File: src/rtl/pipe_ctrl_if.sv
// Handshake bundle between pipe_ctrl and the datapath: hazard/MDU/exception inputs,
// enable/clear strobes out. Perf counter signals exist only with PIPE_CTRL_PERF_EN.
interface pipe_ctrl_if;
  logic hz_stall;
  logic D_md_use;
  logic E_md_start;
  logic E_md_div;
  logic D_eret;
  logic Req;
  logic PC_en;
  logic FD_en;
  logic DE_en;
  logic EM_en;
  logic MW_en;
  logic FD_reset;
  logic DE_reset;
  logic EM_reset;
  logic MW_reset;
  logic npc_epc;
  logic md_busy;
  logic eret_state;
`ifdef PIPE_CTRL_PERF_EN
  logic [31:0] stall_cnt;
  logic [31:0] flush_cnt;

  modport master (
    output hz_stall, D_md_use, E_md_start, E_md_div, D_eret, Req,
    input  PC_en, FD_en, DE_en, EM_en, MW_en, FD_reset, DE_reset, EM_reset, MW_reset,
    input  npc_epc, md_busy, eret_state, stall_cnt, flush_cnt
  );
  modport slave (
    input  hz_stall, D_md_use, E_md_start, E_md_div, D_eret, Req,
    output PC_en, FD_en, DE_en, EM_en, MW_en, FD_reset, DE_reset, EM_reset, MW_reset,
    output npc_epc, md_busy, eret_state, stall_cnt, flush_cnt
  );
`else
  modport master (
    output hz_stall, D_md_use, E_md_start, E_md_div, D_eret, Req,
    input  PC_en, FD_en, DE_en, EM_en, MW_en, FD_reset, DE_reset, EM_reset, MW_reset,
    input  npc_epc, md_busy, eret_state
  );
  modport slave (
    input  hz_stall, D_md_use, E_md_start, E_md_div, D_eret, Req,
    output PC_en, FD_en, DE_en, EM_en, MW_en, FD_reset, DE_reset, EM_reset, MW_reset,
    output npc_epc, md_busy, eret_state
  );
`endif
endinterface

File: src/rtl/pipe_ctrl.sv
// Pipeline sequencer: stall/flush arbitration, MDU busy timer and eret redirect.
// Optional performance counters are built when PIPE_CTRL_PERF_EN is defined.
module pipe_ctrl #(
  parameter int unsigned MULT_CYCLES = 5,
  parameter int unsigned DIV_CYCLES  = 10,
  parameter int unsigned CNT_W       = 4
) (
  input logic       clk,
  input logic       reset,
  pipe_ctrl_if.slave bus
);

  typedef enum logic [0:0] {StRun, StEretFlush} state_e;

  state_e             state_q, state_d;
  logic [CNT_W-1:0]   md_cnt_q, md_cnt_d;
  logic               md_busy;
  logic               stall;
  logic               eret_take;

  assign md_busy = (md_cnt_q != '0);
  assign stall   = bus.hz_stall | (bus.D_md_use & (md_busy | bus.E_md_start));

  // A pending exception suppresses a same-cycle MDU start but never aborts a running count.
  always_comb begin
    md_cnt_d = md_cnt_q;
    if (bus.E_md_start && !bus.Req) begin
      md_cnt_d = bus.E_md_div ? CNT_W'(DIV_CYCLES) : CNT_W'(MULT_CYCLES);
    end else if (md_busy) begin
      md_cnt_d = md_cnt_q - 1'b1;
    end
  end

  assign eret_take = bus.D_eret && !bus.Req && !stall && (state_q == StRun);

  always_comb begin
    state_d = StRun;
    if (eret_take) state_d = StEretFlush;
  end

  always_ff @(posedge clk or negedge reset) begin
    if (!reset) begin
      state_q  <= StRun;
      md_cnt_q <= '0;
    end else begin
      state_q  <= state_d;
      md_cnt_q <= md_cnt_d;
    end
  end

  always_comb begin
    bus.PC_en    = 1'b1;
    bus.FD_en    = 1'b1;
    bus.DE_en    = 1'b1;
    bus.EM_en    = 1'b1;
    bus.MW_en    = 1'b1;
    bus.FD_reset = 1'b0;
    bus.DE_reset = 1'b0;
    bus.EM_reset = 1'b0;
    bus.MW_reset = 1'b0;
    bus.npc_epc  = 1'b0;
    // Strobes stay at their pass-through values for as long as reset is held.
    if (!reset) begin
      bus.npc_epc = 1'b0;
    end else if (bus.Req) begin
      bus.FD_reset = 1'b1;
      bus.DE_reset = 1'b1;
      bus.EM_reset = 1'b1;
      bus.MW_reset = 1'b1;
    end else if (stall) begin
      bus.PC_en    = 1'b0;
      bus.FD_en    = 1'b0;
      bus.DE_reset = 1'b1;
    end else if (state_q == StEretFlush) begin
      bus.FD_reset = 1'b1;
    end else if (bus.D_eret) begin
      bus.npc_epc = 1'b1;
    end
  end

  assign bus.md_busy    = md_busy;
  assign bus.eret_state = (state_q == StEretFlush);

`ifdef PIPE_CTRL_PERF_EN
  logic [31:0] stall_cnt_q, flush_cnt_q;

  always_ff @(posedge clk or negedge reset) begin
    if (!reset) begin
      stall_cnt_q <= '0;
      flush_cnt_q <= '0;
    end else begin
      if (stall && !bus.Req) stall_cnt_q <= stall_cnt_q + 32'd1;
      if (bus.Req || (state_q == StEretFlush)) flush_cnt_q <= flush_cnt_q + 32'd1;
    end
  end

  assign bus.stall_cnt = stall_cnt_q;
  assign bus.flush_cnt = flush_cnt_q;
`endif

endmodule

File: src/flat_wrapper.sv
// flat-port wrapper written by rule: the top's interface ports become plain ports
module pipe_ctrl_flat 
#(
  parameter int unsigned MULT_CYCLES = 5,
  parameter int unsigned DIV_CYCLES  = 10,
  parameter int unsigned CNT_W       = 4
)
  (clk, reset, bus_hz_stall, bus_D_md_use, bus_E_md_start, bus_E_md_div, bus_D_eret, bus_Req, bus_PC_en, bus_FD_en, bus_DE_en, bus_EM_en, bus_MW_en, bus_FD_reset, bus_DE_reset, bus_EM_reset, bus_MW_reset, bus_npc_epc, bus_md_busy, bus_eret_state);
  pipe_ctrl_if bus_i ();
  input logic clk;
  input logic reset;
  input wire logic [$bits(bus_i.hz_stall)-1:0] bus_hz_stall;
  input wire logic [$bits(bus_i.D_md_use)-1:0] bus_D_md_use;
  input wire logic [$bits(bus_i.E_md_start)-1:0] bus_E_md_start;
  input wire logic [$bits(bus_i.E_md_div)-1:0] bus_E_md_div;
  input wire logic [$bits(bus_i.D_eret)-1:0] bus_D_eret;
  input wire logic [$bits(bus_i.Req)-1:0] bus_Req;
  output wire logic [$bits(bus_i.PC_en)-1:0] bus_PC_en;
  output wire logic [$bits(bus_i.FD_en)-1:0] bus_FD_en;
  output wire logic [$bits(bus_i.DE_en)-1:0] bus_DE_en;
  output wire logic [$bits(bus_i.EM_en)-1:0] bus_EM_en;
  output wire logic [$bits(bus_i.MW_en)-1:0] bus_MW_en;
  output wire logic [$bits(bus_i.FD_reset)-1:0] bus_FD_reset;
  output wire logic [$bits(bus_i.DE_reset)-1:0] bus_DE_reset;
  output wire logic [$bits(bus_i.EM_reset)-1:0] bus_EM_reset;
  output wire logic [$bits(bus_i.MW_reset)-1:0] bus_MW_reset;
  output wire logic [$bits(bus_i.npc_epc)-1:0] bus_npc_epc;
  output wire logic [$bits(bus_i.md_busy)-1:0] bus_md_busy;
  output wire logic [$bits(bus_i.eret_state)-1:0] bus_eret_state;
  assign bus_i.hz_stall = bus_hz_stall;
  assign bus_i.D_md_use = bus_D_md_use;
  assign bus_i.E_md_start = bus_E_md_start;
  assign bus_i.E_md_div = bus_E_md_div;
  assign bus_i.D_eret = bus_D_eret;
  assign bus_i.Req = bus_Req;
  assign bus_PC_en = bus_i.PC_en;
  assign bus_FD_en = bus_i.FD_en;
  assign bus_DE_en = bus_i.DE_en;
  assign bus_EM_en = bus_i.EM_en;
  assign bus_MW_en = bus_i.MW_en;
  assign bus_FD_reset = bus_i.FD_reset;
  assign bus_DE_reset = bus_i.DE_reset;
  assign bus_EM_reset = bus_i.EM_reset;
  assign bus_MW_reset = bus_i.MW_reset;
  assign bus_npc_epc = bus_i.npc_epc;
  assign bus_md_busy = bus_i.md_busy;
  assign bus_eret_state = bus_i.eret_state;
  pipe_ctrl #(.MULT_CYCLES(MULT_CYCLES), .DIV_CYCLES(DIV_CYCLES), .CNT_W(CNT_W)) u_core (.clk(clk), .reset(reset), .bus(bus_i));
endmodule
File: config.mk
export PLATFORM = ihp-sg13g2
export DESIGN_NAME = pipe_ctrl_flat
export DESIGN_NICKNAME = d
export VERILOG_FILES = /design/src/rtl/pipe_ctrl_if.sv /design/src/rtl/pipe_ctrl.sv /design/src/flat_wrapper.sv
export SDC_FILE = /design/constraint.sdc
export NUM_CORES = 1
export LEC_CHECK = 0
export BUFFER_PORTS_ARGS = -buffer_cell sg13g2_buf_2
export CAP_MARGIN = 10
export CORE_AREA = 20 20 83 86
export CTS_CLUSTER_DIAMETER = 50
export DETAILED_ROUTE_END_ITERATION = 10
export DIE_AREA = 0 0 103 106
export HOLD_SLACK_MARGIN = 0.06
export PLACE_DENSITY = 0.41
export SYNTH_ARGS = -nofsm -noshare
export SYNTH_HDL_FRONTEND = slang
export SYNTH_SLANG_ARGS = --single-unit
File: constraint.sdc
create_clock -name clk -period 1.5 [get_ports clk]
set_input_delay 0.3 -clock clk [delete_from_list [all_inputs] [get_ports clk]]
set_output_delay 0.3 -clock clk [all_outputs]
set_load 0.01 [all_outputs]
==> impl_results.md, run 1 <==
- Nets: 70
- Ys flop type: dfrbpq_1
- Cells after synthesis: 43
- Worst path arrival time: 860 ps
- Final core utilization: approximately a fifth
- YS warnings: 1
- Design Area, Final: 773 um^2
- Sink Count: 5
- RSZ-0062 raised after global routing: no
- Final non-filler cell total: 61
- R2R depth: 3
- Overall Global Routing Usage: under 10%
- Area of the multi-input gates: between 200 and 300 um^2
- PnR worst setup slack: 335 ps
- Initial antenna violation count: 0
- Hold buffer count at cts: 0
- Row count: 16
- H-tree depth: 1
- Cell area after synthesis: between 600 and 700 um^2
- CTS tree: done
- Final hold viol count: 0
- Measured slew at the worst slew-check pin: approximately 160 ps
- Setup bufs post-CTS: 0
- Buffers on Ports: 16
- Critical Path RT: ~1200 ps
- Vias per cell: roughly 5.1
- Via Count: roughly 300
- CTS buffer count: 3
- Die H: about 110 um
- Post_cts resized: 0
- Kind of critical path: flop to output pin
- Clock root buffer: buf_2
- Slew Viols, Final: 0
- Final wirelength: 1370 um
- Setup TNS: 0 ps
- FF/Latch Area: ~240 um^2
- Worst Min Path Start: u_core.bus.eret_state
- Worst slack, placed: 333 ps
- Dpl cells: 57
- VDD IR max: 1680 uV
- # DRC: 0
- LEAKAGE: 0.188 uW
- Num ports: 20
- FF-to-FF setup slack: ~750 ps
- Worst setup SP type: flop
- First DRT Iteration DRCs: 13
- Clock Skew: ~5.4 ps
- Netlist cell types: 22
- Placed inst area: around 740 um^2
- Max-cap violations: 0
- WHS Endpoint: u_core.bus.eret_state
- Max_slew headroom: between 90% and 100%
- Area contributors post-synth: dfrbpq_1 40%, buf_1 6.0%, nor2_1 6.0%
- Filler Cell Count: between 200 and 300
- Largest net degree at the start of global routing: 7
- CTS clock-pin slew for the worst setup and hold paths: about 40 ps
- Initial Utilization: between 10% and 20%
- PD cells: ~630 mW/mm^2
- Max-fanout violation count: 0
- Largest area contributor in the netlist: dfrbpq_1
- Worst-Skew Late Latency: roughly 140 ps
- Maximum root-to-sink buffer count: 2
- Drt wl/cell: 22.5 um
- Share of the synthesized area in the top cell type: about two fifths
- Pre-Repair DR Iteration Count: 2
- Register area share after synthesis: approximately two fifths
- Global route total overflow: 0
- Critical Path Sink Type: output pin
- Crit path max fanout: 5
- Share of cells above drive strength 1: a little under two fifths
- Average size of a mapped cell: roughly 14 um^2
- # diodes: 0
- Core area: about 0.0038 mm^2
- Final min period: between 1000 and 1500 ps
- Final setup viols: 0
- First-pass GRT wire length: around 2000 um
- Reg-to-reg endpoint: u_core.md_cnt_q[1]
- Vias in the first global route: 318
- Area growth syn-to-layout: 26.8%
- # Taps: 0
- GPL Wtd Cong: between 0.4 and 0.5
- Routed Antenna Nets: 0
- Hold Crit Depth: 1
- Tcrit/Tclk final: between 70% and 80%
- DPL Wire Length: about 1200 um
- Most frequent cells after synthesis: 5 x buf_1, 5 x dfrbpq_1, 5 x nor2_1
- Hold/Removal Path Class: flop to flop
- Fmax: ~860 MHz
- Die W: slightly above 100 um
- Die ar.: about 0.011 mm^2
- Worst R2R Start: u_core.md_cnt_q[0]
- FF+latch count, synth: 5
- Status: finished, final reports clean
## layout by cell type, fill, tap and decap left out, drive strengths merged, types with 2 or more instances in the layout
master	count
nor3	2
a21oi	3
nand2	2
and2	2
nor2	5
tiehi	3
dfrbpq	5
o21ai	4
buf	20
nor4	2
inv	5
## layout make-up
class	instances	share of cell area, %
clock buffer	3	3.52
multi-input combinational	28	38.7
tie	3	2.82
clock inverter	1	0.704
timing repair buffer	17	19.7
sequential	5	31.7
inverter	4	2.82
## registers in the layout, summed over array words and instances (netlist names)
register / cells
u_core.bus.eret_state: 1
u_core.md_cnt_q: 4
## critical path: stages (launching register included)
cell and delay [ps]:
dfrbpq_1 220, nor3_2 140, a21oi_1 120, o21ai_1 130, buf_2 120
## cells by family (layout without fill, tap and decap cells)
family,count (synthesis),in the layout,synth area share [%]
flip-flops,5,5,40.2
XOR/XNOR,1,1,2.38
AND/OR/NAND/NOR,18,18,29.8
buffers and inverters,9,25,9.52
other,1,3,1.19
multiplexers,1,1,2.98
AO/OA/AOI/OAI,8,8,14.0
## stage by stage
| stage | hold slack [ps] | power [uW] |
|---|---|---|
| final | 300 | 486 |
| after global routing | 320 | 511 |
| after CTS | 309 | 491 |
| after detailed placement | 297 | 414 |
| after global placement | 308 | 417 |
| after floorplan | 292 | 371 |
## where the power goes
| part | total, uW | internal (uW) | switching (uW) |
|---|---|---|---|
| clock | 76.4 | 41.2 | 35.0 |
| combinational | 131 | 68.0 | 63.3 |
| sequential | 278 | 246 | 31.8 |
## layer usage
layer | wire length (um) | GRT usage, %
Metal2 | 885 | 4.51
Metal3 | 483 | 2.70
Metal4 | 4 | 0
Metal5 | 0 | 0
## how the worst max path moves through the flow
stage	startpoint	to	slack, ps
global placement	bus_hz_stall	bus_npc_epc	340
CTS	u_core.md_cnt_q[0]	bus_npc_epc	320
detailed placement	bus_E_md_start	bus_npc_epc	330
floorplan	bus_E_md_start	bus_npc_epc	490
global route	u_core.md_cnt_q[0]	bus_npc_epc	230
finish	u_core.md_cnt_q[0]	bus_FD_en	340
Note: power is estimated with default switching activity, not from simulation.
==> run 2, diff against run 1 <==
Clock period 1.5 ns to 1.15 ns, I/O delays scaled along.
==> run 2 against run 1 <==
  * Clock skew down 1.2 ps
  * First-iteration DRC count fell by 15%
  * Die area is the same
  * Non-clock buffer count up 1
  * Largest power group unchanged
  * Combinational power grew 37%
  * Sequential share of layout area down 0.099 points
  * Sequential power up 36%
==> impl_results.md, run 2 (synthesis gave the netlist of run 1 again) <==
- Share of cells above drive strength 1: 45.2%
- Dpl cells: 57
- DPL Wire Length: between 1000 and 1500 um
- CTS buffer count: 3
- Crit path max fanout: 4
- Final hold viol count: 0
- Worst path arrival time: between 800 and 900 ps
- Largest net degree at the start of global routing: 6
- Via Count: a little over 300
- Status: finished, final reports clean
- Hold/Removal Path Class: input pin to flop
- Global route total overflow: 0
- VDD IR max: approximately 2600 uV
- # diodes: 0
- CTS clock-pin slew for the worst setup and hold paths: 40 ps
- Row count: 16
- Routed Antenna Nets: 0
- Maximum root-to-sink buffer count: 2
- Kind of critical path: flop to output pin
- Num ports: 20
- CTS tree: done
- Final wirelength: 1490 um
- Initial Utilization: 16.2%
- Fmax: around 900 MHz
- Pre-Repair DR Iteration Count: 4
- Drt wl/cell: ~24 um
- Area growth syn-to-layout: 31.0%
- Max-fanout violation count: 0
- Buffers on Ports: 16
- Worst setup SP type: flop
- Clock root buffer: buf_2
- Number of flip-flops in the largest register: 4
- Final non-filler cell total: just over 60
- Largest reg by FF count: u_core.md_cnt_q
- Vias in the first global route: ~320
- Most frequent cells in the layout: 19 x buf_2, 5 x inv_1, 5 x nor2_1, 4 x o21ai_1, 4 x dfrbpq_2
- Final setup viols: 0
- Die W: around 100 um
- Initial antenna violation count: 0
- Vias per cell: approximately 5
- Tcrit/Tclk final: 96.1%
- Overall Global Routing Usage: approximately 1.8%
- Die ar.: around 0.011 mm^2
- Critical Path Sink Type: output pin
- # Taps: 0
- First-pass GRT wire length: a little over 2000 um
- Max_slew headroom: roughly 93%
- Setup TNS: 0 ps
- LEAKAGE: around 0.19 uW
- First DRT Iteration DRCs: 11
- # DRC: 0
- Commonest non-fill, non-tap cell in the layout: buf_2
- PD cells: a little over 800 mW/mm^2
- Sink Count: 5
- Final min period: approximately 1100 ps
- GPL Wtd Cong: 0.479
- Die H: roughly 110 um
- Measured slew at the worst slew-check pin: 184 ps
- H-tree depth: 1
- Slew Viols, Final: 0
- Critical Path RT: between 900 and 1000 ps
- Core area: 0.00377 mm^2
- Clock Skew: around 4.2 ps
- Worst-Skew Late Latency: ~140 ps
- Nets: 71
- Max-cap violations: 0
- Final total power: roughly 660 uW
[run 2: changes by cell type in the layout (fill, tap and decap cells not counted), sizes merged]
cell | before | now
buf | 20 | 21
[run 2: metrics by stage]
stage / utilization, % / hold slack [ps] / setup WS (ps) / cell area [um^2]
2_1_floorplan: - / 292 / 234 / 624
3_3_place_gp: 19.6 / 306 / 132 / 740
3_5_place_dp: 19.6 / 289 / 119 / 740
4_1_cts: 20.5 / 251 / 25.0 / 773
5_1_grt: 21.2 / 274 / -33.4 / 798
6_report: 21.2 / 278 / 44.4 / 798
[run 2: path summary, 6_finish.rpt]
| check | from | end | slack [ps] | depth (start not counted) |
|---|---|---|---|---|
| worst max-delay path | u_core.md_cnt_q[3] | bus_npc_epc | 40 | 4 |
| max in group asynchronous | reset | u_core.md_cnt_q[2] | 670 | 2 |
| worst min-delay path | bus_D_eret | u_core.bus.eret_state | 280 | 3 |
| min in group asynchronous | reset | u_core.md_cnt_q[3] | 460 | 2 |
| worst min register to register | u_core.md_cnt_q[0] | u_core.md_cnt_q[0] | 320 | 1 |
| worst max register to register | u_core.md_cnt_q[0] | u_core.md_cnt_q[1] | 420 | 3 |
[run 2: worst max-delay path: stages (launching register included)]
cell	delay, ps
dfrbpq_2	200
nor4_2	130
a22oi_1	140
nor4_2	130
buf_2	130
[run 2: routing by layer]
metal / vias to the layer above / routed length, um / GRT usage, % / share of wire, %
Metal5: - / 0 / 0 / 0
Metal4: 0 / 7 / 0 / 0.47
Metal3: 2 / 501 / 2.83 / 34
Metal2: 130 / 985 / 4.69 / 66
Metal1: 179 / - / - / -
[run 2: area by class of cell]
class                   instances  area (um^2)
fillers                       284         2980
multi-input cells              28          310
flip-flops and latches          5          252
repair buffers                 18          160
clock buffers                   3         27.2
inverters                       4         21.8
tie cells                       3         21.8
clock inverters                 1         5.44
[run 2: power by group]
part | switching, uW | internal, uW
clock | 46.5 | 53.8
sequential | 44.2 | 333
combinational | 85.0 | 93.6
total | 176 | 481
[run 2: timing repair]
item,CTS,global route
resized for setup,0,5
setup endpoints to repair,0,3
setup buffers,0,1
hold buffers,0,0
==> run 3, diff against run 2 <==
Settings changed: BUFFER_PORTS_ARGS -buffer_cell sg13g2_buf_2 to -buffer_cell sg13g2_buf_4.
==> run 3 against run 2 <==
  * Clock-buffer cell count is the same
  * Die area did not move
  * Sequential cell count is the same
  * Final cell count is 4.8% higher
  * Sequential power is essentially flat
  * Critical endpoint is now bus_PC_en
  * Largest cell class unchanged
  * Highest routed layer is now Metal3
==> impl_results.md, run 3 (synthesis gave the netlist of run 1 again) <==
- Hold Crit Depth: 3
- # diodes: 0
- Switching power share of the total: between 20% and 30%
- CTS buffer count: 3
- Area growth syn-to-layout: 49.7%
- Top sig layer: Metal3
- PD cells: 757 mW/mm^2
- Die H: around 110 um
- Max_slew headroom: 93.4%
- CTS tree: done
- First DRT Iteration DRCs: 7
- Nets: 74
- Cell Chain, Critical Path: nor3_2 > buf_1 > a21oi_2 > o21ai_1 > buf_4
- Setup TNS: 0 ps
- Fmax: just under 900 MHz
- Critical Path Sink Type: output pin
- LEAKAGE: about 0.18 uW
- GPL Wtd Cong: a little under 0.5
- Critical path buffers and inverters: 2
- Switch Pwr: between 150 and 200 uW
- # DRC: 0
- Worst path arrival time: 890 ps
- Initial antenna violation count: 0
- Slowest-stage cell, CP: dfrbpq_2
- RSZ-0062 raised after global routing: yes
- Worst-Skew Late Latency: roughly 140 ps
- Design Area, Final: 913 um^2
- Clock Skew: ~5.4 ps
- Die W: approximately 100 um
- Largest net degree at the start of global routing: 6
- Share of cells above drive strength 1: between 40% and 50%
- H-tree depth: 1
- Kind of critical path: flop to output pin
- Row count: 16
- Die ar.: 0.0109 mm^2
- Vias in the first global route: 339
- Global route total overflow: 0
- Final min period: roughly 1100 ps
- Commonest non-fill, non-tap cell in the layout: buf_4
- Sink Count: 5
- Core area: around 0.0038 mm^2
- P_int: ~510 uW
- Max-cap violations: 0
- Overall Global Routing Usage: 2.01%
- Top delay family on crit path: buffers and inverters
- Final non-filler cell total: between 60 and 70
- Tcrit/Tclk final: 97.5%
- Final hold viol count: 0
- Largest reg by FF count: u_core.md_cnt_q
- Vias per cell: between 4 and 5
- Detail Route Metal3 WL: about 540 um
- VDD IR max: between 5000 and 6000 uV
- Worst setup SP type: flop
- Hold buffer count at cts: 0
- DPL Wire Length: approximately 1200 um
- FF/Latch Area: 252 um^2
- Hold/Removal Path Class: input pin to flop
- Routed Antenna Nets: 0
- Critical Path RT: 920 ps
- Placed inst area: 827 um^2
- Final setup viols: 0
- Final wirelength: approximately 1600 um
- Dpl cells: 57
- Most frequent cells in the layout: 16 x buf_4, 5 x inv_1, 5 x nor2_1, 5 x buf_1
- Slew Viols, Final: 0
- Metal4 WL: 0 um
- Number of flip-flops in the largest register: 4
- Combinational Power Share: 31.2%
- CP Depth: 5
- Drt wl/cell: 24.0 um
- Via Count: about 320
- Max-fanout violation count: 0
- Buffers on Ports: 16
- Clock Power Share: between 10% and 20%
- R2R depth: 4
- Num ports: 20
- Maximum root-to-sink buffer count: 2
- Clock root buffer: buf_2
- Initial Utilization: 16.2%
- Area of the multi-input gates: about 320 um^2
- # Taps: 0
- Post-route Metal2 wirelength: 1020 um
- Hold_ws: approximately 290 ps
- Critical path's largest stage delay: 200 ps
- Flop pwr share: 54.3%
- Pre-Repair DR Iteration Count: 4
- Measured slew at the worst slew-check pin: 165 ps
- Filler Cell Count: 280
- Crit path max fanout: 4
- First-pass GRT wire length: roughly 2200 um
- Status: finished, final reports clean
- CTS clock-pin slew for the worst setup and hold paths: 40 ps
==> run 3: what timing repair did <==
| action | 4_1_cts | 5_1_grt |
|---|---|---|
| resized for setup | 2 | 4 |
| setup endpoints to repair | 3 | 5 |
| pin swaps | 1 | 5 |
| setup buffers | 0 | 4 |
==> run 3: path summary, 6_finish.rpt <==
path | startpoint | to | slack [ps]
max | u_core.md_cnt_q[1] | bus_PC_en | 30
min | bus_D_eret | u_core.bus.eret_state | 290
max reg2reg | u_core.md_cnt_q[1] | u_core.bus.eret_state | 390
min reg2reg | u_core.md_cnt_q[0] | u_core.md_cnt_q[0] | 310
max in group asynchronous | reset | u_core.md_cnt_q[2] | 660
min in group asynchronous | reset | u_core.md_cnt_q[0] | 460
==> run 3: power groups by stage <==
stage	clock network (uW)	registers, uW	logic (uW)
5_1_grt	112	382	239
4_1_cts	102	365	194
6_report	100	375	216
2_1_floorplan	0	357	127
3_5_place_dp	0	366	191
3_3_place_gp	0	369	194
==> run 3: worst register-to-register path, stage by stage (launching register included) <==
cell	delay, ps
dfrbpq_2	200
nor3_2	110
a22oi_1	120
buf_1	110
nor3_1	80
==> run 3: through the flow <==
step                      utilization, %  power, uW  setup WS (ps)
after global routing                24.2        733          -47.2
final                               24.2        691           29.2
after floorplan                        -        484            234
after detailed placement            21.9        557           95.3
after global placement              21.9        563            102
after CTS                           23.2        662           6.16
==> run 3: layout make-up <==
type	count	area share, %
Inverter	4	2.39
Sequential cell	5	27.6
Multi-Input combinational cell	28	34.6
Timing Repair Buffer	21	29.4
Clock buffer	3	2.98
Clock inverter	1	0.596
Tie cell	3	2.39
==> run 3: per-layer routing <==
metal / track usage (%) / vias up
Metal1: - / 185
Metal2: 5.38 / 130
Metal4: 0 / 0
Metal5: 0 / -
Metal3: 3.03 / 0
